The PDK used here is ASAP7 with modified .lib files: the timing, capacitance and power values were changed, while the .lef, .gds and wire RC files are unchanged. All results below are for the modified .lib, and differ from what the original PDK gives.

--- src/rtl/mmio_fabric.sv ---
// Memory-mapped interconnect between the CPU data port and up to 2^SEL_BITS
// peripherals. The top SEL_BITS address bits select one slave strobe. Each
// transaction waits for the slave's ready, times out into a bus error, and
// reports unmapped selects as bus errors without strobing any slave.
module mmio_fabric #(
    parameter int unsigned SEL_BITS   = 3,
    parameter int unsigned NUM_SLAVES = 8,
    parameter int unsigned ADDR_W     = 12,
    parameter int unsigned TIMEOUT    = 15
) (
    input  logic                     clk,
    input  logic                     rst_n,
    input  logic                     m_req,
    input  logic [31:0]              m_addr,
    input  logic [31:0]              m_wdata,
    input  logic [3:0]               m_wenable,
    output logic                     m_ready,
    output logic [31:0]              m_rdata,
    output logic                     m_err,
    output logic [NUM_SLAVES-1:0]    s_sel,
    output logic [ADDR_W-1:0]        s_addr,
    output logic [31:0]              s_wdata,
    output logic [3:0]               s_wenable,
    input  logic [NUM_SLAVES*32-1:0] s_rdata,
    input  logic [NUM_SLAVES-1:0]    s_ready,
    output logic [7:0]               err_count,
    output logic [31:0]              err_addr
);

    typedef enum logic [1:0] {StIdle, StAccess, StResp} state_e;

    // Last counter value before the wait gives up.
    localparam logic [7:0] TimeoutLast = 8'(TIMEOUT - 1);

    state_e                state_q, state_d;
    logic [31:0]           addr_q;
    logic [31:0]           wdata_q;
    logic [3:0]            wen_q;
    logic [SEL_BITS-1:0]   idx_q;
    logic                  err_q;
    logic [7:0]            cnt_q;
    logic [31:0]           rdata_q;
    logic [7:0]            err_count_q;
    logic [31:0]           err_addr_q;

    logic [SEL_BITS-1:0]   req_idx;
    logic                  req_mapped;
    logic                  sel_ready;
    logic [31:0]           sel_rdata;
    logic                  timeout_hit;

    assign req_idx     = m_addr[31:32-SEL_BITS];
    assign req_mapped  = 32'(req_idx) < NUM_SLAVES;
    assign timeout_hit = (cnt_q == TimeoutLast);

    // Pick the ready and read data of the latched slave; other slaves are ignored.
    always_comb begin
        sel_ready = 1'b0;
        sel_rdata = '0;
        for (int unsigned i = 0; i < NUM_SLAVES; i++) begin
            if (32'(idx_q) == i) begin
                sel_ready = s_ready[i];
                sel_rdata = s_rdata[32*i +: 32];
            end
        end
    end

    // State register; reset aborts any transaction in flight.
    always_ff @(posedge clk or negedge rst_n) begin
        if (!rst_n) begin
            state_q <= StIdle;
        end else begin
            state_q <= state_d;
        end
    end

    // Next-state logic.
    always_comb begin
        state_d = state_q;
        unique case (state_q)
            StIdle: begin
                if (m_req) begin
                    state_d = req_mapped ? StAccess : StResp;
                end
            end
            StAccess: begin
                if (sel_ready || timeout_hit) begin
                    state_d = StResp;
                end
            end
            StResp:  state_d = StIdle;
            default: state_d = StIdle;
        endcase
    end

    // Outputs decoded from state; strobe and enables only live in ACCESS.
    always_comb begin
        m_ready   = (state_q == StResp);
        s_sel     = '0;
        s_wenable = 4'b0000;
        if (state_q == StAccess) begin
            s_wenable = wen_q;
            for (int unsigned i = 0; i < NUM_SLAVES; i++) begin
                if (32'(idx_q) == i) begin
                    s_sel[i] = 1'b1;
                end
            end
        end
    end

    // Transaction latches, wait counter, response data and error bookkeeping.
    always_ff @(posedge clk or negedge rst_n) begin
        if (!rst_n) begin
            addr_q      <= '0;
            wdata_q     <= '0;
            wen_q       <= '0;
            idx_q       <= '0;
            err_q       <= 1'b0;
            cnt_q       <= '0;
            rdata_q     <= '0;
            err_count_q <= '0;
            err_addr_q  <= '0;
        end else begin
            unique case (state_q)
                StIdle: begin
                    if (m_req) begin
                        addr_q  <= m_addr;
                        wdata_q <= m_wdata;
                        wen_q   <= m_wenable;
                        idx_q   <= req_idx;
                        cnt_q   <= '0;
                        if (!req_mapped) begin
                            err_q   <= 1'b1;
                            rdata_q <= '0;
                        end
                    end
                end
                StAccess: begin
                    // A ready on the final wait cycle still wins over the timeout.
                    if (sel_ready) begin
                        rdata_q <= sel_rdata;
                        err_q   <= 1'b0;
                    end else if (timeout_hit) begin
                        rdata_q <= '0;
                        err_q   <= 1'b1;
                    end else begin
                        cnt_q <= cnt_q + 8'd1;
                    end
                end
                StResp: begin
                    if (err_q) begin
                        err_addr_q <= addr_q;
                        if (err_count_q != 8'hFF) begin
                            err_count_q <= err_count_q + 8'd1;
                        end
                    end
                end
                default: ;
            endcase
        end
    end

    assign m_rdata   = rdata_q;
    assign m_err     = err_q;
    assign s_addr    = addr_q[ADDR_W-1:0];
    assign s_wdata   = wdata_q;
    assign err_count = err_count_q;
    assign err_addr  = err_addr_q;

endmodule
--- config.mk ---
export PLATFORM = asap7
export DESIGN_NAME = mmio_fabric
export DESIGN_NICKNAME = d
export VERILOG_FILES = /design/src/rtl/mmio_fabric.sv
export SDC_FILE = /design/constraint.sdc
export NUM_CORES = 1
export LEC_CHECK = 0
export BUFFER_PORTS_ARGS = -buffer_cell BUFx4_ASAP7_75t_R
export CORE_UTILIZATION = 40
export CORNER = TC
export DETAILED_ROUTE_END_ITERATION = 6
export HOLD_SLACK_MARGIN = 12.0
export PLACE_DENSITY = 0.7
export SYNTH_ARGS = -nofsm -noshare
export SYNTH_HDL_FRONTEND = slang
export SYNTH_SLANG_ARGS = --single-unit
export TC_NLDM_LIB_FILES = /design/modified/asap7sc7p5t_AO_RVT_TT_nldm_211120.lib /design/modified/asap7sc7p5t_INVBUF_RVT_TT_nldm_220122.lib /design/modified/asap7sc7p5t_OA_RVT_TT_nldm_211120.lib /design/modified/asap7sc7p5t_SIMPLE_RVT_TT_nldm_211120.lib /design/modified/asap7sc7p5t_SEQ_RVT_TT_nldm_220123.lib
--- constraint.sdc ---
# times in ps, capacitances in fF
create_clock -name clk -period 420 [get_ports clk]
set_input_delay 21 -clock clk [delete_from_list [all_inputs] [get_ports clk]]
set_output_delay 21 -clock clk [all_outputs]
set_load 1 [all_outputs]
--- asap7_excerpts/config.mk ---
# Some lines of asap7/config.mk
# The design's config.mk overrides what is set with ?=.
export DONT_USE_CELLS          = *x1p*_ASAP7* *xp*_ASAP7*
export DONT_USE_CELLS          += SDF* ICG*
export PLACE_DENSITY ?= 0.60
export MIN_ROUTING_LAYER       ?= M2
export MIN_CLK_ROUTING_LAYER   ?= M4
export MAX_ROUTING_LAYER       ?= M7
--- asap7_excerpts/tech.lef ---
# Some lines of asap7/lef/asap7_tech_1x_201209.lef
LAYER M1
  TYPE ROUTING ;
  DIRECTION VERTICAL ;
  PITCH 0.036 ;
  WIDTH 0.018 ;
END M1
LAYER M2
  TYPE ROUTING ;
  DIRECTION HORIZONTAL ;
  WIDTH 0.018 ;
  PITCH 0.045 0.036 ;
END M2
LAYER M3
  TYPE ROUTING ;
  DIRECTION VERTICAL ;
  PITCH 0.036 ;
  WIDTH 0.018 ;
END M3
LAYER M4
  TYPE ROUTING ;
  DIRECTION HORIZONTAL ;
  PITCH 0.048 ;
  WIDTH 0.024 ;
END M4
LAYER M5
  TYPE ROUTING ;
  DIRECTION VERTICAL ;
  PITCH 0.048 ;
  WIDTH 0.024 ;
END M5
LAYER M6
  TYPE ROUTING ;
  DIRECTION HORIZONTAL ;
  PITCH 0.064 ;
  WIDTH 0.032 ;
END M6
LAYER M7
  TYPE ROUTING ;
  DIRECTION VERTICAL ;
  PITCH 0.064 ;
  WIDTH 0.032 ;
  TYPE ROUTING ;
  DIRECTION VERTICAL ;
END M7
# Some lines of asap7/lef/asap7sc7p5t_28_R_1x_220121a.lef
SITE asap7sc7p5t
  CLASS CORE ;
  SIZE 0.054 BY 0.270 ;
END asap7sc7p5t
--- asap7_excerpts/setRC.tcl ---
# Some lines of asap7/setRC.tcl
# kohm/um and fF/um, for estimates until the routed wires are extracted.
set_layer_rc -layer M2 -resistance 4.62311E-02 -capacitance 1.84542E-01
set_layer_rc -layer M3 -resistance 3.63251E-02 -capacitance 1.53955E-01
set_layer_rc -layer M4 -resistance 2.03083E-02 -capacitance 1.89434E-01
set_layer_rc -layer M5 -resistance 1.93005E-02 -capacitance 1.71593E-01
set_layer_rc -layer M6 -resistance 1.18619E-02 -capacitance 1.76146E-01
set_layer_rc -layer M7 -resistance 1.25311E-02 -capacitance 1.47030E-01
set_wire_rc -signal -resistance 3.23151E-02 -capacitance 1.73323E-01
set_wire_rc -clock -resistance 5.13971E-02 -capacitance 1.44549E-01
--- asap7_excerpts/modified/cells.lib ---
/* modified .lib (not the original values) */
/* Excerpt of the modified library that the flow read. Cells: for some kinds of gate, the type with
   the most instances after synthesis (run 1). Some cells of the worst setup path after synthesis
   (run 1) are included. Delay tables are given for some arcs of that path, cut to the rows and
   columns near its slews and loads. Where several tables fit an arc's edges, the slowest sets its
   delay; tables that set no delay on this path are left out. The other tables are samples, cut to
   their first index points. All files have the units and conditions of the first. Everything else
   is left out. */
/* /design/modified/asap7sc7p5t_AO_RVT_TT_nldm_211120.lib (modified) */
library (asap7sc7p5t_AO_RVT_TT_nldm_211120) {
  delay_model : table_lookup;
  capacitive_load_unit (1,ff);
  leakage_power_unit : "1pW";
  time_unit : "1ps";
  voltage_unit : "1V";
  nom_voltage : 0.7;
  lu_table_template (delay_template_7x7_x1) {
    variable_1 : input_net_transition;
    variable_2 : total_output_net_capacitance;
  }
  power_lut_template (power_template_7x7_x1) {
    variable_1 : input_transition_time;
    variable_2 : total_output_net_capacitance;
  }
  cell (AO21x1_ASAP7_75t_R) {
    area : 0.08748;
    leakage_power () {
      value : 118.906;
    }
    pin (Y) {
      direction : output;
      function : "(A1 * A2) + (B)";
      timing () {
        related_pin : "B";
        timing_sense : positive_unate;
        timing_type : combinational;
        when : "(!A1 * A2)";
        cell_fall (delay_template_7x7_x1) {
          index_1 ("5, 10");
          index_2 ("0.72, 1.44");
          values ( \
            "24.7639, 28.3948", \
            "26.2495, 29.8808" \
          );
        }
      }
      internal_power () {
        related_pin : "B";
        when : "(!A1 * !A2)";
        rise_power (power_template_7x7_x1) {
          index_1 ("5, 10");
          index_2 ("0.72, 1.44, 2.88");
          values ( \
            "0.104104, 0.10828, 0.111698", \
            "0.0998194, 0.103759, 0.107303" \
          );
        }
      }
    }
    pin (A1) {
      direction : input;
      capacitance : 0.489302;
      rise_capacitance : 0.489302;
      fall_capacitance : 0.481782;
    }
    pin (A2) {
      direction : input;
      capacitance : 0.501618;
      rise_capacitance : 0.501618;
      fall_capacitance : 0.501257;
    }
    pin (B) {
      direction : input;
      capacitance : 0.502249;
      rise_capacitance : 0.496769;
      fall_capacitance : 0.502249;
    }
  }
  cell (AO222x2_ASAP7_75t_R) {
    area : 0.17496;
    pin (Y) {
      direction : output;
      function : "(A1 * A2) + (B1 * B2) + (C1 * C2)";
      timing () {
        related_pin : "C2";
        timing_sense : positive_unate;
        timing_type : combinational;
        when : "(A1 * !A2 * B1 * !B2 * C1)";
        cell_fall (delay_template_7x7_x1) {
          index_1 ("10, 20, 40");
          index_2 ("1.44, 2.88");
          values ( \
            "49.831, 55.1175", \
            "53.0326, 58.3209", \
            "60.7051, 65.6715" \
          );
        }
      }
    }
    pin (A1) {
      direction : input;
      capacitance : 0.482204;
      rise_capacitance : 0.475871;
      fall_capacitance : 0.482204;
    }
    pin (A2) {
      direction : input;
      capacitance : 0.452906;
      rise_capacitance : 0.452901;
      fall_capacitance : 0.452906;
    }
    pin (B1) {
      direction : input;
      capacitance : 0.47907;
      rise_capacitance : 0.473231;
      fall_capacitance : 0.47907;
    }
    pin (B2) {
      direction : input;
      capacitance : 0.43916;
      rise_capacitance : 0.43916;
      fall_capacitance : 0.438052;
    }
    pin (C1) {
      direction : input;
      capacitance : 0.518447;
      rise_capacitance : 0.518447;
      fall_capacitance : 0.517655;
    }
    pin (C2) {
      direction : input;
      capacitance : 0.480293;
      rise_capacitance : 0.480293;
      fall_capacitance : 0.473964;
    }
  }
}
/* /design/modified/asap7sc7p5t_INVBUF_RVT_TT_nldm_220122.lib (modified) */
library (asap7sc7p5t_INVBUF_RVT_TT_nldm_211120) {
  lu_table_template (delay_template_7x7_x1) {
    variable_1 : input_net_transition;
    variable_2 : total_output_net_capacitance;
  }
  cell (BUFx2_ASAP7_75t_R) {
    area : 0.0729;
    leakage_power () {
      value : 256.481;
    }
    pin (Y) {
      direction : output;
      function : "A";
    }
    pin (A) {
      direction : input;
      capacitance : 0.464823;
      rise_capacitance : 0.464823;
      fall_capacitance : 0.46478;
    }
  }
  cell (BUFx3_ASAP7_75t_R) {
    area : 0.08748;
    pin (Y) {
      direction : output;
      function : "A";
      timing () {
        related_pin : "A";
        timing_sense : positive_unate;
        timing_type : combinational;
        cell_fall (delay_template_7x7_x1) {
          index_1 ("5, 10, 20");
          index_2 ("1.44, 2.88, 5.76");
          values ( \
            "20.7994, 23.5834, 28.2817", \
            "22.9161, 25.708, 30.4045", \
            "27.5281, 30.2955, 34.966" \
          );
        }
      }
    }
    pin (A) {
      direction : input;
      capacitance : 0.547743;
      rise_capacitance : 0.547743;
      fall_capacitance : 0.547722;
    }
  }
  cell (BUFx6f_ASAP7_75t_R) {
    area : 0.1458;
    pin (Y) {
      direction : output;
      function : "A";
      timing () {
        related_pin : "A";
        timing_sense : positive_unate;
        timing_type : combinational;
        cell_fall (delay_template_7x7_x1) {
          index_1 ("10, 20, 40");
          index_2 ("2.88, 5.76");
          values ( \
            "22.1073, 24.9202", \
            "26.5755, 29.3486", \
            "34.0921, 37.0029" \
          );
        }
      }
    }
    pin (A) {
      direction : input;
      capacitance : 1.0465;
      rise_capacitance : 1.04547;
      fall_capacitance : 1.0465;
    }
  }
  cell (INVx1_ASAP7_75t_R) {
    area : 0.04374;
    leakage_power () {
      value : 62.9253;
    }
    pin (Y) {
      direction : output;
      function : "!A";
      timing () {
        related_pin : "A";
        timing_sense : negative_unate;
        timing_type : combinational;
        cell_rise (delay_template_7x7_x1) {
          index_1 ("5, 10");
          index_2 ("0.72, 1.44, 2.88");
          values ( \
            "7.18344, 10.2349, 16.1985", \
            "9.04733, 12.0805, 18.0054" \
          );
        }
      }
    }
    pin (A) {
      direction : input;
      capacitance : 0.545537;
      rise_capacitance : 0.545537;
      fall_capacitance : 0.545289;
    }
  }
}
/* /design/modified/asap7sc7p5t_OA_RVT_TT_nldm_211120.lib (modified) */
library (asap7sc7p5t_OA_RVT_TT_nldm_211120) {
  lu_table_template (delay_template_7x7_x1) {
    variable_1 : input_net_transition;
    variable_2 : total_output_net_capacitance;
  }
  cell (OA21x2_ASAP7_75t_R) {
    area : 0.10206;
    leakage_power () {
      value : 202.717;
    }
    pin (Y) {
      direction : output;
      function : "(A1 * B) + (A2 * B)";
      timing () {
        related_pin : "A1";
        timing_sense : positive_unate;
        timing_type : combinational;
        cell_rise (delay_template_7x7_x1) {
          index_1 ("5, 10, 20");
          index_2 ("1.44, 2.88, 5.76");
          values ( \
            "21.2452, 24.9598, 31.4071", \
            "22.7771, 26.4892, 32.9284", \
            "26.1113, 29.767, 36.2176" \
          );
        }
      }
    }
    pin (A1) {
      direction : input;
      capacitance : 0.538043;
      rise_capacitance : 0.530731;
      fall_capacitance : 0.538043;
    }
    pin (A2) {
      direction : input;
      capacitance : 0.567344;
      rise_capacitance : 0.566406;
      fall_capacitance : 0.567344;
    }
    pin (B) {
      direction : input;
      capacitance : 0.555474;
      rise_capacitance : 0.555474;
      fall_capacitance : 0.548158;
    }
  }
}
/* /design/modified/asap7sc7p5t_SIMPLE_RVT_TT_nldm_211120.lib (modified) */
library (asap7sc7p5t_SIMPLE_RVT_TT_nldm_211120) {
  lu_table_template (delay_template_7x7_x1) {
    variable_1 : input_net_transition;
    variable_2 : total_output_net_capacitance;
  }
  power_lut_template (power_template_7x7_x1) {
    variable_1 : input_transition_time;
    variable_2 : total_output_net_capacitance;
  }
  cell (AND2x2_ASAP7_75t_R) {
    area : 0.08748;
    leakage_power () {
      value : 278.602;
    }
    pin (Y) {
      direction : output;
      function : "(A * B)";
      timing () {
        related_pin : "A";
        timing_sense : positive_unate;
        timing_type : combinational;
        cell_fall (delay_template_7x7_x1) {
          index_1 ("40, 80, 160");
          index_2 ("1.44, 2.88");
          values ( \
            "28.5336, 31.3829", \
            "37.3885, 40.4481", \
            "49.8618, 53.2482" \
          );
        }
      }
      internal_power () {
        related_pin : "B";
        rise_power (power_template_7x7_x1) {
          index_1 ("5, 10, 20");
          index_2 ("1.44, 2.88");
          values ( \
            "0.157587, 0.164722", \
            "0.154544, 0.1616", \
            "0.149061, 0.153156" \
          );
        }
      }
    }
    pin (A) {
      direction : input;
      capacitance : 0.488159;
      rise_capacitance : 0.488159;
      fall_capacitance : 0.474804;
    }
    pin (B) {
      direction : input;
      capacitance : 0.531585;
      rise_capacitance : 0.531285;
      fall_capacitance : 0.531585;
    }
  }
  cell (NAND2x1_ASAP7_75t_R) {
    area : 0.08748;
    leakage_power () {
      value : 93.0602;
    }
    pin (Y) {
      direction : output;
      function : "(!A) + (!B)";
      timing () {
        related_pin : "A";
        timing_sense : negative_unate;
        timing_type : combinational;
        cell_rise (delay_template_7x7_x1) {
          index_1 ("5, 10, 20");
          index_2 ("0.72, 1.44");
          values ( \
            "12.4525, 16.0096", \
            "14.511, 18.1848", \
            "18.9008, 22.5054" \
          );
        }
      }
    }
    pin (A) {
      direction : input;
      capacitance : 0.762441;
      rise_capacitance : 0.762441;
      fall_capacitance : 0.734558;
    }
    pin (B) {
      direction : input;
      capacitance : 0.762555;
      rise_capacitance : 0.761409;
      fall_capacitance : 0.762555;
    }
  }
  cell (NOR2x1_ASAP7_75t_R) {
    area : 0.08748;
    leakage_power () {
      value : 102.578;
    }
    pin (Y) {
      direction : output;
      function : "(!A * !B)";
      timing () {
        related_pin : "A";
        timing_sense : negative_unate;
        timing_type : combinational;
        cell_rise (delay_template_7x7_x1) {
          index_1 ("5, 10");
          index_2 ("0.72, 1.44");
          values ( \
            "13.9592, 18.179", \
            "16.2207, 20.4739" \
          );
        }
      }
    }
    pin (A) {
      direction : input;
      capacitance : 0.811102;
      rise_capacitance : 0.780632;
      fall_capacitance : 0.811102;
    }
    pin (B) {
      direction : input;
      capacitance : 0.823916;
      rise_capacitance : 0.823916;
      fall_capacitance : 0.821915;
    }
  }
  cell (OR3x1_ASAP7_75t_R) {
    area : 0.08748;
    leakage_power () {
      value : 112.617;
    }
    pin (Y) {
      direction : output;
      function : "(A) + (B) + (C)";
      timing () {
        related_pin : "B";
        timing_sense : positive_unate;
        timing_type : combinational;
        cell_fall (delay_template_7x7_x1) {
          index_1 ("10, 20");
          index_2 ("0.72, 1.44, 2.88");
          values ( \
            "41.4274, 46.6265, 55.2363", \
            "44.9008, 50.1021, 58.707" \
          );
        }
      }
    }
    pin (A) {
      direction : input;
      capacitance : 0.496868;
      rise_capacitance : 0.496868;
      fall_capacitance : 0.495106;
    }
    pin (B) {
      direction : input;
      capacitance : 0.464572;
      rise_capacitance : 0.455064;
      fall_capacitance : 0.464572;
    }
    pin (C) {
      direction : input;
      capacitance : 0.464812;
      rise_capacitance : 0.454417;
      fall_capacitance : 0.464812;
    }
  }
  cell (TIEHIx1_ASAP7_75t_R) {
    area : 0.04374;
    leakage_power () {
      value : 0.938211;
    }
    pin (H) {
      direction : output;
      function : "1";
    }
  }
  cell (XNOR2x2_ASAP7_75t_R) {
    area : 0.16038;
    leakage_power () {
      value : 359.536;
    }
    pin (Y) {
      direction : output;
      function : "(A * B) + (!A * !B)";
      timing () {
        related_pin : "A";
        timing_sense : positive_unate;
        timing_type : combinational;
        when : "B";
        cell_rise (delay_template_7x7_x1) {
          index_1 ("5, 10, 20");
          index_2 ("1.44, 2.88");
          values ( \
            "21.2269, 24.8092", \
            "22.3461, 25.928", \
            "24.5253, 28.0953" \
          );
        }
      }
    }
    pin (A) {
      direction : input;
      capacitance : 1.04074;
      rise_capacitance : 1.03618;
      fall_capacitance : 1.04074;
    }
    pin (B) {
      direction : input;
      capacitance : 1.00617;
      rise_capacitance : 1.00617;
      fall_capacitance : 0.894274;
    }
  }
}
/* /design/modified/asap7sc7p5t_SEQ_RVT_TT_nldm_220123.lib (modified) */
library (asap7sc7p5t_SEQ_RVT_TT_nldm_220123) {
  lu_table_template (delay_template_7x7) {
    variable_1 : input_net_transition;
    variable_2 : total_output_net_capacitance;
  }
  power_lut_template (passive_power_template_7x1) {
    variable_1 : input_transition_time;
  }
  cell (DFFASRHQNx1_ASAP7_75t_R) {
    area : 0.37908;
    leakage_power () {
      value : 302.983;
    }
    pin (QN) {
      direction : output;
      function : "IQN";
      timing () {
        related_pin : "CLK";
        timing_sense : non_unate;
        timing_type : rising_edge;
        cell_fall (delay_template_7x7) {
          index_1 ("5, 10");
          index_2 ("2.88, 5.76");
          values ( \
            "67.2161, 80.6453", \
            "68.9454, 82.3745" \
          );
        }
      }
    }
    pin (CLK) {
      direction : input;
      capacitance : 0.342545;
      rise_capacitance : 0.342545;
      fall_capacitance : 0.341211;
      internal_power () {
        when : "(!D * !RESETN * !SETN * !QN)";
        rise_power (passive_power_template_7x1) {
          index_1 ("5, 10");
          values ( \
            "0.208271, 0.206004" \
          );
        }
      }
    }
    pin (D) {
      direction : input;
      capacitance : 0.415642;
      rise_capacitance : 0.415642;
      fall_capacitance : 0.413479;
    }
    pin (RESETN) {
      direction : input;
      capacitance : 0.547445;
      rise_capacitance : 0.547445;
      fall_capacitance : 0.54562;
    }
    pin (SETN) {
      direction : input;
      capacitance : 0.798793;
      rise_capacitance : 0.797158;
      fall_capacitance : 0.798793;
    }
    ff (IQN,IQNN) {
      clear : "!SETN";
      clocked_on : "CLK";
      next_state : "!D";
      preset : "!RESETN";
    }
  }
}
Results with the modified .lib:
# The excerpt's cells in the synthesized netlist (run 1)
synth_cell_usage:
  columns: ["cell", "n", "area_um2"]
  rows:
  - ["AO21x1", 154, 13.472]
  - ["DFFASRHQNx1", 151, 57.241]
  - ["INVx1", 131, 5.730]
  - ["AND2x2", 116, 10.148]
  - ["BUFx2", 102, 7.436]
  - ["NAND2x1", 37, 3.237]
  - ["OA21x2", 36, 3.674]
  - ["NOR2x1", 34, 2.974]
  - ["OR3x1", 13, 1.137]
  - ["AO222x2", 9, 1.575]
  - ["XNOR2x2", 3, 0.481]
  - ["BUFx6f", 3, 0.437]
  - ["BUFx3", 3, 0.262]
  - ["TIEHIx1", 1, 0.044]
  - ["types not in the excerpt (19)", 189, 23.561]
  - ["total", 982, 131.410]

# Worst setup path after synthesis (run 1), arc by arc
# No wires, ideal clock.
synth_launch:
  kind: "reg2reg"
  launch_clk_at_ps: 0.0
synth_arcs:
  columns: ["cell", "pins", "edge_in_out", "input_transition_ps", "fanout", "output_load_fF", "arc_delay_ps"]
  rows:
  - ["DFFASRHQNx1", "CLK to QN", "rise to fall", 0.0, 7, 4.34, 72.3]
  - ["AND2x2", "A to Y", "fall to fall", 47.5, 1, 0.50, 28.3]
  - ["AO21x1", "B to Y", "fall to fall", 7.4, 1, 0.47, 24.2]
  - ["AO222x2", "C2 to Y", "fall to fall", 10.1, 4, 2.71, 54.5]
  - ["OR2x2", "B to Y", "fall to fall", 24.3, 1, 1.05, 40.1]
  - ["BUFx6f", "A to Y", "fall to fall", 14.7, 9, 4.37, 25.7]
  - ["OR3x1", "B to Y", "fall to fall", 12.2, 2, 1.17, 45.4]
  - ["AO32x1", "A3 to Y", "fall to fall", 21.9, 1, 0.55, 40.0]
  - ["BUFx3", "A to Y", "fall to fall", 13.0, 1, 0.41, 22.3]
synth_path_end:
  arrival_time_ps: 352.8
  t_required_ps: 411.9
  path_slack_ps: 59.1

Results with the modified .lib:
==> run summary, run 1 <==
OUTCOME
------------------------------------------------------------------------------
Status ..........................................................    completed

TIMING
------------------------------------------------------------------------------
Fraction of the cycle the final worst path needs ................        95.5%
Post-layout min period ..........................................       401 ps
Final number of hold-violating endpoints ........................            0
RSZ-0062 raised after global routing ............................           no
Highest Clock Rate ..............................................     2490 MHz
Worst clock skew ................................................      7.18 ps
Post-Route Setup TNS ............................................         0 ps
Number of max-slew violations in the final report ...............            0
Slew at the pin with the worst max-slew slack ...................       167 ps
Final setup vio count ...........................................            0
Worst slew margin ...............................................        47.7%

SYNTH
------------------------------------------------------------------------------
Top-area cell type share of the netlist area ....................        43.6%
Synthesized flop and latch total ................................          151
Main area contributors after synthesis .......................... DFFASRHQNx1_ASAP7_75t_R 44%, AO21x1_ASAP7_75t_R 10%, AND2x2_ASAP7_75t_R 7.7%
Netlist Area Pre-Place ..........................................     131 um^2
Count leader, synth ............................................. AO21x1_ASAP7_75t_R
Cell taking the most area after synthesis ....................... DFFASRHQNx1_ASAP7_75t_R
Most used flip-flop cell after synthesis ........................ DFFASRHQNx1_ASAP7_75t_R
Ys Warns ........................................................            1
Average cell area after synthesis ...............................   0.134 um^2
Synth async-reset ratio .........................................         100%
Synth top cells by count ........................................ 154 x AO21x1_ASAP7_75t_R, 151 x DFFASRHQNx1_ASAP7_75t_R, 131 x INVx1_ASAP7_75t_R
Gate Count Post-Synth ...........................................          982
Synth cell types ................................................           33
Sequential area share after synthesis ...........................        43.6%

CTS
------------------------------------------------------------------------------
H-tree depth ....................................................            4
Worst-skew pair later-pin latency ...............................       103 ps
Number of buffers on the longest clock path .....................            2
TritonCTS clock tree ............................................        built
Clock sink total ................................................          151
Number of CTS-inserted buffers ..................................           17
Library cell used as clock root buffer .......................... BUFx4_ASAP7_75t_R
Clock transition at the registers of the reported paths .........        19 ps

CELLS AND AREA
------------------------------------------------------------------------------
# nets final ....................................................         2155
Final design area excluding fillers .............................     210 um^2
Share of post-route cells with drive strength above 1 ...........        53.9%
FILL cells ......................................................         1676
Total inserted antenna cells ....................................            0
Synth-to-Final Area Change ......................................        59.5%
Sequential cell area in the final layout ........................    57.2 um^2
Area occupied by multi-input gates ..............................    60.0 um^2

RUN
------------------------------------------------------------------------------
Max-cap check violation count ...................................            0

GLOBAL ROUTING
------------------------------------------------------------------------------
Tot GR Track Use ................................................        12.7%
Total congestion overflow after global routing ..................            0
Maximum number of pins on one net before global-route repair ....           75
Via count of the first global-routing pass ......................        12402
First-pass GRT wire length ......................................      6.54 mm

POWER
------------------------------------------------------------------------------
Switching share of total power ..................................        37.7%
Net switching power figure ......................................     0.825 mW
Internal Pwr Total ..............................................      1.36 mW
Sequential power share ..........................................        22.8%
Clock network power share .......................................        14.4%
Static power due to leakage .....................................       274 nW
Combinational share of power ....................................        62.8%
VDD IR-drop max .................................................      3.37 mV
Power density normalized to cell area ........................... 10400 nW/um^2

DETAILED ROUTING
------------------------------------------------------------------------------
DR vias/cell ....................................................         6.58
Drt initial violations ..........................................          293
Number of vias in the routed layout .............................        12928
Routed wire length ..............................................      4.28 mm
Number of detailed-routing iterations run before antenna repair .            4
Antenna Violating Nets Remaining ................................            0
Post-DR wirelength/cell .........................................      2.18 um
Total DRC errors in the routed layout ...........................            0

FLOORPLAN
------------------------------------------------------------------------------
Core footprint ..................................................     322 um^2
Initial standard-cell utilization of the core ...................        40.8%
Number of core rows .............................................           66
Die W ...........................................................      20.1 um
I/O pin count ...................................................          465
Die Footprint ...................................................     405 um^2
Die height ......................................................      20.1 um

PLACEMENT
------------------------------------------------------------------------------
RePlAce Congestion ..............................................        0.575
PortBufs ........................................................          464
Cell Area, Placed ...............................................     184 um^2
Half-perimeter wire length after detailed placement .............      3.22 mm

CRITICAL PATH
------------------------------------------------------------------------------
Launching element type of the critical path .....................    flip-flop
Reg-to-reg slack, setup .........................................        19 ps
Capturing element type of the critical path .....................    flip-flop
Arrival time of the worst setup path ............................       496 ps
Worst endpoint required time ....................................       515 ps
CP Class ........................................................ flip-flop to flip-flop
Maximum net fanout on the critical path .........................           18

HOLD PATH
------------------------------------------------------------------------------
Path category of the worst min-delay check ...................... input port to flip-flop

-- critical path, cell delays in order, from the launching register on --
cell                     delay, ps
DFFASRHQNx1_ASAP7_75t_R         65
BUFx3_ASAP7_75t_R               38
BUFx4f_ASAP7_75t_R              37
AND2x2_ASAP7_75t_R              26
BUFx3_ASAP7_75t_R               35
AO32x1_ASAP7_75t_R              45
AO21x1_ASAP7_75t_R              26
AO221x1_ASAP7_75t_R             35
BUFx2_ASAP7_75t_R               25
AO21x1_ASAP7_75t_R              25
AO32x1_ASAP7_75t_R              36
-- metal layers --
| layer | GRT usage, % | wire, um | vias up |
|---|---|---|---|
| M3 | 25.5 | 2030 | 1120 |
| M6 | 0 | 0 | 0 |
| M1 | - | - | 4867 |
| M5 | 4.47 | 241 | 0 |
| M2 | 25.7 | 1360 | 6710 |
| M4 | 6.83 | 646 | 231 |
| M7 | 0 | 0 | - |
-- sequential cells by signal, indices dropped and copies added, names as in the netlist --
name	cells
s_wdata	32
idx_q	1
state_q	2
m_err	1
addr_q	31
err_count	8
wen_q	4
cnt_q	8
err_addr	32
m_rdata	32
-- worst paths after layout --
path | from | end | cells past startpoint
max in group asynchronous | rst_n | err_addr[6]$_DFFE_PN0P_ | 5
min in group asynchronous | rst_n | addr_q[5]$_DFFE_PN0P_ | 5
worst max register to register | addr_q[30]$_DFFE_PN0P_ | m_rdata[28]$_DFFE_PN0P_ | 10
worst min register to register | m_rdata[2]$_DFFE_PN0P_ | m_rdata[2]$_DFFE_PN0P_ | 1
worst max-delay path | addr_q[30]$_DFFE_PN0P_ | m_rdata[28]$_DFFE_PN0P_ | 10
worst min-delay path | s_rdata[63] | m_rdata[31]$_DFFE_PN0P_ | 4
-- cells in the final DEF, fill, tap and decap left out, types with 2 or more instances in the layout --
| cell | netlist | final |
|---|---|---|
| NOR2x1_ASAP7_75t_R | 34 | 34 |
| OAI21x1_ASAP7_75t_R | 3 | 3 |
| BUFx3_ASAP7_75t_R | 3 | 22 |
| NAND2x1_ASAP7_75t_R | 37 | 37 |
| AOI21x1_ASAP7_75t_R | 2 | 2 |
| OR5x1_ASAP7_75t_R | 2 | 2 |
| BUFx8_ASAP7_75t_R | 0 | 2 |
| OAI22x1_ASAP7_75t_R | 10 | 10 |
| AO222x2_ASAP7_75t_R | 9 | 9 |
| XNOR2x2_ASAP7_75t_R | 3 | 3 |
| BUFx2_ASAP7_75t_R | 102 | 285 |
| OR3x1_ASAP7_75t_R | 13 | 13 |
| INVx3_ASAP7_75t_R | 1 | 6 |
| OA21x2_ASAP7_75t_R | 36 | 36 |
| AO32x1_ASAP7_75t_R | 43 | 43 |
| AO22x1_ASAP7_75t_R | 73 | 73 |
| AO221x1_ASAP7_75t_R | 9 | 9 |
| AND3x1_ASAP7_75t_R | 13 | 13 |
| BUFx10_ASAP7_75t_R | 0 | 16 |
| OR2x2_ASAP7_75t_R | 8 | 8 |
| AND2x2_ASAP7_75t_R | 116 | 116 |
| INVx1_ASAP7_75t_R | 131 | 130 |
| INVx2_ASAP7_75t_R | 1 | 2 |
| AO21x1_ASAP7_75t_R | 154 | 154 |
| BUFx4_ASAP7_75t_R | 0 | 465 |
| INVx5_ASAP7_75t_R | 0 | 4 |
| AOI211x1_ASAP7_75t_R | 10 | 10 |
| AND4x1_ASAP7_75t_R | 5 | 5 |
| BUFx4f_ASAP7_75t_R | 1 | 2 |
| DFFASRHQNx1_ASAP7_75t_R | 151 | 151 |
| TIEHIx1_ASAP7_75t_R | 1 | 151 |
| OR4x1_ASAP7_75t_R | 4 | 4 |
| BUFx6f_ASAP7_75t_R | 3 | 7 |
-- timing repair --
| item | 4_1_cts | 5_1_grt |
|---|---|---|
| hold endpoints to repair | 169 | 6 |
| pin swaps | 0 | 0 |
| hold buffers | 277 | 7 |
| endpoints found under the setup margin | 1 | 2 |
| setup buffers | 3 | 0 |
-- kinds of logic (layout without fill, tap and decap cells) --
kind of cell | Yosys count | count (layout) | share of synthesized area, %
compound gates | 350 | 350 | 29.4
buf+inv | 242 | 943 | 10.7
simple gates | 235 | 235 | 15.9
flops | 151 | 151 | 43.6
xor+xnor | 3 | 3 | 0.366
other cells | 1 | 151 | 0.0333
-- power groups by stage --
stage | Clock, mW | Sequential, mW | Combinational (mW)
4_1_cts | 0.322 | 0.498 | 1.36
3_3_place_gp | 0 | 0.510 | 1.22
5_1_grt | 0.334 | 0.505 | 1.44
6_report | 0.316 | 0.498 | 1.37
3_5_place_dp | 0 | 0.513 | 1.23
2_1_floorplan | 0 | 0.499 | 0.936
-- per-stage QoR --
stage | hold slack, ps | instances | total power, mW | utilization (%) | setup WS [ps]
finish | 17.3 | 1965 | 2.19 | 65.0 | 18.8
global route | 12.1 | 1965 | 2.28 | 65.0 | 4.01
CTS | 12.6 | 1958 | 2.18 | 64.8 | 12.3
detailed placement | 57.3 | 1646 | 1.75 | 57.0 | 34.8
global placement | 56.4 | 1646 | 1.73 | 57.0 | 45.2
floorplan | -0.163 | 1132 | 1.43 | - | 59.1
-- cell type report --
| class | count | area share, % |
|---|---|---|
| Timing Repair Buffer | 778 | 34.0 |
| Clock inverter | 11 | 0.466 |
| Sequential cell | 151 | 27.3 |
| Tie cell | 151 | 3.15 |
| Inverter | 133 | 2.80 |
| Tap cell | 132 | 1.84 |
| Multi-Input combinational cell | 588 | 28.6 |
| Clock buffer | 21 | 1.83 |
No activity file was read; power rests on OpenSTA's default activity.
==> run 2: changes to the inputs <==
--- a/config.mk
+++ b/config.mk
@@ -6,11 +6,12 @@
 export NUM_CORES = 1
 export LEC_CHECK = 0
 export BUFFER_PORTS_ARGS = -buffer_cell BUFx4_ASAP7_75t_R
-export CORE_UTILIZATION = 40
+export CAP_MARGIN = 40
+export CORE_UTILIZATION = 49
 export CORNER = TC
 export DETAILED_ROUTE_END_ITERATION = 6
 export HOLD_SLACK_MARGIN = 12.0
-export PLACE_DENSITY = 0.7
+export PLACE_DENSITY = 0.82
 export SYNTH_ARGS = -nofsm -noshare
 export SYNTH_HDL_FRONTEND = slang
 export SYNTH_SLANG_ARGS = --single-unit
Results with the modified .lib:
==> run 2 against run 1 <==
  * Flip-flop and latch count stayed put
  * Critical path type unchanged
  * Combinational power barely moved
  * Core utilization is 14 points higher
  * Critical endpoint is now m_rdata[23]$_DFFE_PN0P_
  * Routed wire length is 2.0% higher
  * Register-to-register slack worse by 9.8 ps
  * Worst hold slack worse by 2.7 ps
==> run summary, run 2 (synthesized netlist as in run 1, its figures left out) <==
OUTCOME
------------------------------------------------------------------------------
Status ..........................................................    completed

PLACEMENT
------------------------------------------------------------------------------
Post-Place Setup Slack ..........................................      37.9 ps   +3.13 ps
PortBufs ........................................................          464   unchanged
Half-perimeter wire length after detailed placement .............      3.16 mm   -2.0%
RePlAce Congestion ..............................................        0.577   +0.43%

TIMING
------------------------------------------------------------------------------
Slew at the pin with the worst max-slew slack ...................       143 ps   -24.3 ps
Smallest setup slack after layout ...............................      9.01 ps   -9.80 ps
RSZ-0062 raised after global routing ............................           no
Fraction of the cycle the final worst path needs ................        97.9%   +2.3 points
Post-layout min period ..........................................       411 ps   +9.80 ps
Post-Route Setup TNS ............................................         0 ps   unchanged
Highest Clock Rate ..............................................     2430 MHz   -2.4%
Final setup vio count ...........................................            0   unchanged
Worst clock skew ................................................      6.44 ps   -0.740 ps
Number of max-slew violations in the final report ...............            0   unchanged
Final number of hold-violating endpoints ........................            0   unchanged
Worst slew margin ...............................................        55.3%   +7.6 points

DETAILED ROUTING
------------------------------------------------------------------------------
DR vias/cell ....................................................         6.76   +2.8%
Total DRC errors in the routed layout ...........................            0   unchanged
Antenna Violating Nets Remaining ................................            0   unchanged
Post-DR wirelength/cell .........................................      2.26 um   +3.8%
Number of detailed-routing iterations run before antenna repair .            4   unchanged
M4 WL post-DR ...................................................       668 um   +3.4%
Drt initial violations ..........................................          424   +45%
Wl on M2 ........................................................      1.25 mm   -8.4%
Routed wire length ..............................................      4.36 mm   +2.0%
Number of vias in the routed layout .............................        13051   +0.95%
Top layer reached by signal wires ...............................           M5
Routed length on M3 .............................................      2.12 mm   +4.6%

CELLS AND AREA
------------------------------------------------------------------------------
Total inserted antenna cells ....................................            0   unchanged
Synth-to-Final Area Change ......................................        58.1%
# nets final ....................................................         2132   -1.1%
Commonest non-fill, non-tap cell in the layout .................. BUFx4_ASAP7_75t_R
Highest-count cells in the layout ignoring fill and taps ........ 465 x BUFx4_ASAP7_75t_R, 262 x BUFx2_ASAP7_75t_R, 154 x AO21x1_ASAP7_75t_R, 151 x DFFASRHQNx1_ASAP7_75t_R, 151 x TIEHIx1_ASAP7_75t_R
Share of post-route cells with drive strength above 1 ...........        53.3%   -0.59 points
FILL cells ......................................................         1178   -30%

POWER
------------------------------------------------------------------------------
Switching share of total power ..................................        38.4%   +0.75 points
Combinational share of power ....................................        62.6%   -0.2 points
Internal Pwr Total ..............................................      1.36 mW   -0.59%
Clock network power share .......................................        14.4%   about the same
Net switching power figure ......................................     0.846 mW   +2.6%
Sequential power share ..........................................        22.9%   about the same
Power density normalized to cell area ........................... 10600 nW/um^2   +1.5%
VDD IR-drop max .................................................      6.04 mV   +79%
Static power due to leakage .....................................       270 nW   -1.5%

HOLD PATH
------------------------------------------------------------------------------
Hold path startpoint ............................................    m_addr[4]
Worst hold stages ...............................................            5   +1
Path category of the worst min-delay check ...................... input port to flip-flop
Endpoint with the worst hold slack .............................. addr_q[4]$_DFFE_PN0P_

GLOBAL ROUTING
------------------------------------------------------------------------------
Total congestion overflow after global routing ..................            0   unchanged
Via count of the first global-routing pass ......................        12636   +1.9%
First-pass GRT wire length ......................................      6.54 mm   about the same
Maximum number of pins on one net before global-route repair ....           70   -6.7%
Tot GR Track Use ................................................        15.1%   +2.3 points

FLOORPLAN
------------------------------------------------------------------------------
Die Footprint ...................................................     338 um^2   -17%
Core footprint ..................................................     264 um^2   -18%
Die height ......................................................      18.4 um   -8.7%
Initial standard-cell utilization of the core ...................        49.7%   +9.0 points
I/O pin count ...................................................          465   unchanged
Number of core rows .............................................           60   -9.1%
Die W ...........................................................      18.4 um   -8.7%

CTS
------------------------------------------------------------------------------
Worst-skew pair later-pin latency ...............................       102 ps   about the same
Number of CTS-inserted buffers ..................................           17   unchanged
Number of buffers on the longest clock path .....................            2   unchanged
Library cell used as clock root buffer .......................... BUFx4_ASAP7_75t_R
H-tree depth ....................................................            4   unchanged
TritonCTS clock tree ............................................        built
Clock transition at the registers of the reported paths .........        20 ps   about the same
Clock sink total ................................................          151   unchanged

CRITICAL PATH
------------------------------------------------------------------------------
Maximum net fanout on the critical path .........................           12   -6
Source of the worst register-to-register timing path ............ addr_q[29]$_DFFE_PN0P_
Reg-to-reg slack, setup .........................................         9 ps   -10 ps
Depth of the most critical reg-to-reg path ......................            9   -1
Launching element type of the critical path .....................    flip-flop
Endpoint of the lowest-slack register-to-register path .......... m_rdata[23]$_DFFE_PN0P_
Capturing element type of the critical path .....................    flip-flop
Arrival time of the worst setup path ............................       505 ps   +9 ps
Worst endpoint required time ....................................       514 ps   about the same
CP Class ........................................................ flip-flop to flip-flop

RUN
------------------------------------------------------------------------------
Max-cap check violation count ...................................            0   unchanged

## run 2: how the worst max path moves through the flow
stage	startpoint	end	slack [ps]	cells past startpoint
floorplan	addr_q[30]$_DFFE_PN0P_	cnt_q[3]$_DFFE_PN0P_	59	8
global placement	idx_q[2]$_DFFE_PN0P_	cnt_q[3]$_DFFE_PN0P_	48	6
detailed placement	idx_q[2]$_DFFE_PN0P_	cnt_q[3]$_DFFE_PN0P_	38	6
CTS	idx_q[2]$_DFFE_PN0P_	s_sel[3]	0.8	5
global route	addr_q[29]$_DFFE_PN0P_	m_rdata[23]$_DFFE_PN0P_	0.2	9
finish	addr_q[29]$_DFFE_PN0P_	m_rdata[23]$_DFFE_PN0P_	9	9
## run 2: layer usage
| layer | vias to the layer above | track usage, % |
|---|---|---|
| M1 | 4821 | - |
| M2 | 6641 | 29.9 |
| M3 | 1297 | 30.3 |
| M4 | 292 | 7.14 |
| M5 | 0 | 7.11 |
| M6 | 0 | 0 |
| M7 | - | 0 |
## run 2: through the flow
step	hold slack, ps	power [mW]	instances	utilization [%]	area [um^2]
floorplan	-0.163	1.43	1132	-	138
global placement	56.3	1.72	1632	69.3	183
detailed placement	56.7	1.73	1632	69.3	183
CTS	12.0	2.17	1916	78.2	207
global route	12.3	2.28	1930	78.7	208
finish	14.7	2.20	1930	78.7	208
## run 2: critical path, stage by stage, from the launching register on
cell	delay, ps
DFFASRHQNx1_ASAP7_75t_R	69
BUFx3_ASAP7_75t_R	35
AND2x2_ASAP7_75t_R	19
AO21x1_ASAP7_75t_R	27
AO222x2_ASAP7_75t_R	59
OR2x2_ASAP7_75t_R	61
NAND2x1_ASAP7_75t_R	27
BUFx3_ASAP7_75t_R	51
OAI22x1_ASAP7_75t_R	18
BUFx2_ASAP7_75t_R	34
## run 2: final cells by class
| class | count | area [um^2] | area share (%) |
|---|---|---|---|
| clock buffers | 17 | 3.37 | 1.62 |
| inverters | 133 | 5.86 | 2.82 |
| repair buffers | 755 | 69.5 | 33.5 |
| well taps | 120 | 3.50 | 1.68 |
| multi-input cells | 588 | 60.0 | 28.9 |
| flip-flops and latches | 151 | 57.2 | 27.5 |
| tie cells | 151 | 6.60 | 3.18 |
| clock inverters | 15 | 1.68 | 0.807 |
## run 2: power by group through the flow
stage / logic [mW] / clock network [mW] / registers [mW]
floorplan: 0.936 / 0 / 0.499
global placement: 1.21 / 0 / 0.509
detailed placement: 1.22 / 0 / 0.512
CTS: 1.35 / 0.320 / 0.505
global route: 1.44 / 0.332 / 0.511
finish: 1.38 / 0.318 / 0.505
## run 2: what timing repair did
action	CTS	global route
setup endpoints to repair	1	12
hold buffers	252	11
endpoints found under the hold margin	152	11
pin swaps	0	0
setup buffers	0	3
==> run 3: changes to the inputs <==
==> constraint.sdc (replaced) <==
# times in ps, capacitances in fF
create_clock -name clk -period 460 [get_ports clk]
set_input_delay 23 -clock clk [delete_from_list [all_inputs] [get_ports clk]]
set_output_delay 23 -clock clk [all_outputs]
set_load 1 [all_outputs]
Results with the modified .lib:
==> run 3 against run 2 <==
  * Worst setup slack better by 2.9 ps
  * Die area did not move
  * Register-to-register slack improved by 3 ps
  * Core utilization is 0.28 points lower
  * Maximum frequency fell by 8.3%
  * Non-clock buffer count down 10
  * Routed wire length rose by 0.32%
  * Flip-flop and latch count did not move
  * Clock skew rose by 1.4 ps
==> run summary, run 3 (synthesized netlist as in run 1, its figures left out) <==
CELLS AND AREA
--------------------------------------------------------------------------------
Area occupied by multi-input gates ................................    60.0 um^2   about the same
Final design area excluding fillers ...............................     207 um^2   -0.35%
Share of post-route cells with drive strength above 1 .............        53.0%   -0.31 points
Highest-count cells in the layout ignoring fill and taps .......... 465 x BUFx4_ASAP7_75t_R, 259 x BUFx2_ASAP7_75t_R, 154 x AO21x1_ASAP7_75t_R, 151 x DFFASRHQNx1_ASAP7_75t_R, 151 x TIEHIx1_ASAP7_75t_R
Total inserted antenna cells ......................................            0   unchanged
Commonest non-fill, non-tap cell in the layout .................... BUFx4_ASAP7_75t_R
# nets final ......................................................         2122   -0.47%
Sequential cell area in the final layout ..........................    57.2 um^2   unchanged
Final standard cell count with taps included and fillers excluded .         1920   -0.52%
FILL cells ........................................................         1197   +1.6%
Synth-to-Final Area Change ........................................        57.6%

TIMING
--------------------------------------------------------------------------------
Number of max-slew violations in the final report .................            0   unchanged
Final number of hold-violating endpoints ..........................            0   unchanged
Post-Route Setup TNS ..............................................         0 ps   unchanged
Worst clock skew ..................................................      7.84 ps   +1.40 ps
Final setup vio count .............................................            0   unchanged
Post-layout min period ............................................       448 ps   +37.1 ps
RSZ-0062 raised after global routing ..............................           no
Highest Clock Rate ................................................     2230 MHz   -8.3%
Worst slew margin .................................................        48.0%   -7.3 points
Slew at the pin with the worst max-slew slack .....................       166 ps   +23.2 ps
Fraction of the cycle the final worst path needs ..................        97.4%   -0.44 points

DETAILED ROUTING
--------------------------------------------------------------------------------
Drt initial violations ............................................          527   +24%
Total DRC errors in the routed layout .............................            0   unchanged
Routed wire length ................................................      4.38 mm   +0.32%
Post-DR wirelength/cell ...........................................      2.28 um   +0.84%
Number of vias in the routed layout ...............................        13115   +0.49%
DR vias/cell ......................................................         6.83   +1.0%
Number of detailed-routing iterations run before antenna repair ...            4   unchanged
Antenna Violating Nets Remaining ..................................            0   unchanged

FLOORPLAN
--------------------------------------------------------------------------------
Initial standard-cell utilization of the core .....................        49.7%   unchanged
Die W .............................................................      18.4 um   unchanged
Number of core rows ...............................................           60   unchanged
Die height ........................................................      18.4 um   unchanged
Die Footprint .....................................................     338 um^2   unchanged
Core footprint ....................................................     264 um^2   unchanged
I/O pin count .....................................................          465   unchanged

PLACEMENT
--------------------------------------------------------------------------------
Half-perimeter wire length after detailed placement ...............      3.16 mm   +0.25%
Placed insts ......................................................         1628   -0.25%
PortBufs ..........................................................          464   unchanged
Cell Area, Placed .................................................     182 um^2   -0.35%
RePlAce Congestion ................................................        0.579   +0.33%

OUTCOME
--------------------------------------------------------------------------------
Status ............................................................    completed

CRITICAL PATH
--------------------------------------------------------------------------------
End point of the critical path .................................... m_rdata[23]$_DFFE_PN0P_
Capturing element type of the critical path .......................    flip-flop
Reg-to-reg slack, setup ...........................................        12 ps   +3 ps
Crit path from .................................................... addr_q[30]$_DFFE_PN0P_
CP Class .......................................................... flip-flop to flip-flop
Arrival time of the worst setup path ..............................       531 ps   +26 ps
Source of the worst register-to-register timing path .............. addr_q[30]$_DFFE_PN0P_
Depth of the most critical reg-to-reg path ........................            9   unchanged
Launching element type of the critical path .......................    flip-flop
Maximum net fanout on the critical path ...........................           13   +1
Endpoint of the lowest-slack register-to-register path ............ m_rdata[23]$_DFFE_PN0P_
Worst endpoint required time ......................................       542 ps   +28 ps

GLOBAL ROUTING
--------------------------------------------------------------------------------
Tot GR Track Use ..................................................        15.3%   +0.28 points
First-pass GRT wire length ........................................      6.65 mm   +1.7%
Maximum number of pins on one net before global-route repair ......           94   +34%
Via count of the first global-routing pass ........................        12650   +0.11%
Total congestion overflow after global routing ....................            0   unchanged

POWER
--------------------------------------------------------------------------------
Power density normalized to cell area ............................. 9640 nW/um^2   -9.0%
VDD IR-drop max ...................................................      5.62 mV   -7.0%
Static power due to leakage .......................................       266 nW   -1.4%
Total power consumption of the routed design ......................      2.00 mW   -9.3%

CTS
--------------------------------------------------------------------------------
Worst-skew pair later-pin latency .................................       105 ps   +3 ps
TritonCTS clock tree ..............................................        built
H-tree depth ......................................................            4   unchanged
Quantity of hold-fixing buffers added after cts ...................          245   -2.8%
Setup Buffers After CTS ...........................................            0   unchanged
Number of CTS-inserted buffers ....................................           17   unchanged
Library cell used as clock root buffer ............................ BUFx4_ASAP7_75t_R
Clock transition at the registers of the reported paths ...........        20 ps   about the same
Number of buffers on the longest clock path .......................            2   unchanged
Clock sink total ..................................................          151   unchanged

RUN
--------------------------------------------------------------------------------
Max-cap check violation count .....................................            0   unchanged

HOLD PATH
--------------------------------------------------------------------------------
Path category of the worst min-delay check ........................ input port to flip-flop

==> run 3: cell count changes in the layout (fill, tap and decap cells not counted), moves of 2 or more <==
cell / change
BUFx2_ASAP7_75t_R: -3
BUFx6f_ASAP7_75t_R: -8
CKINVDCx5p33_ASAP7_75t_R: +3
INVx3_ASAP7_75t_R: -2
==> run 3: metrics by stage <==
| step | worst slack (ps) | utilization (%) | hold WS (ps) |
|---|---|---|---|
| finish | 11.9 | 78.4 | 15.2 |
| global route | 4.94 | 78.4 | 12.1 |
| CTS | 25.1 | 78.0 | 12.2 |
| detailed placement | 49.9 | 69.1 | 56.7 |
| global placement | 59.1 | 69.1 | 56.2 |
| floorplan | 99.1 | - | 1.84 |
==> run 3: how the worst min path moves through the flow <==
| stage | end | startpoint | depth (start not counted) |
|---|---|---|---|
| after floorplan | addr_q[0]$_DFFE_PN0P_ | rst_n | 0 |
| after global placement | m_rdata[8]$_DFFE_PN0P_ | m_rdata[8]$_DFFE_PN0P_ | 1 |
| after detailed placement | m_rdata[26]$_DFFE_PN0P_ | m_rdata[26]$_DFFE_PN0P_ | 1 |
| after CTS | s_wdata[22]$_DFFE_PN0P_ | m_wdata[22] | 5 |
| after global routing | m_rdata[27]$_DFFE_PN0P_ | s_rdata[155] | 4 |
| final | m_rdata[3]$_DFFE_PN0P_ | s_rdata[131] | 4 |
==> run 3: layout make-up <==
cell class,instances,share of cell area (%)
timing repair buffer,745,33.0
multi-input combinational,588,29.0
clock inverter,15,1.05
tie,151,3.19
inverter,133,2.83
tap,120,1.69
sequential,151,27.6
clock buffer,17,1.63
==> run 3: critical path, stage by stage (launching register included) <==
cell	delay, ps
DFFASRHQNx1_ASAP7_75t_R	77
BUFx3_ASAP7_75t_R	47
AND2x2_ASAP7_75t_R	24
AO21x1_ASAP7_75t_R	26
AO222x2_ASAP7_75t_R	58
NOR2x1_ASAP7_75t_R	42
AO21x1_ASAP7_75t_R	34
INVx1_ASAP7_75t_R	56
OAI22x1_ASAP7_75t_R	28
BUFx2_ASAP7_75t_R	31
==> run 3: metal layers <==
layer,up-vias,routed length (um),track usage [%]
M1,4801,-,-
M2,6729,1220,29.7
M3,1290,2160,31.7
M4,295,690,7.57
M5,0,306,6.56
M6,0,0,0
M7,-,0,0
==> run 3: power by group <==
part           total (mW)  switching, mW  internal (mW)  leakage [nW]
Sequential          0.463         0.0697          0.394          25.3
Clock               0.297          0.148          0.149          11.8
Combinational        1.24          0.560          0.677           229
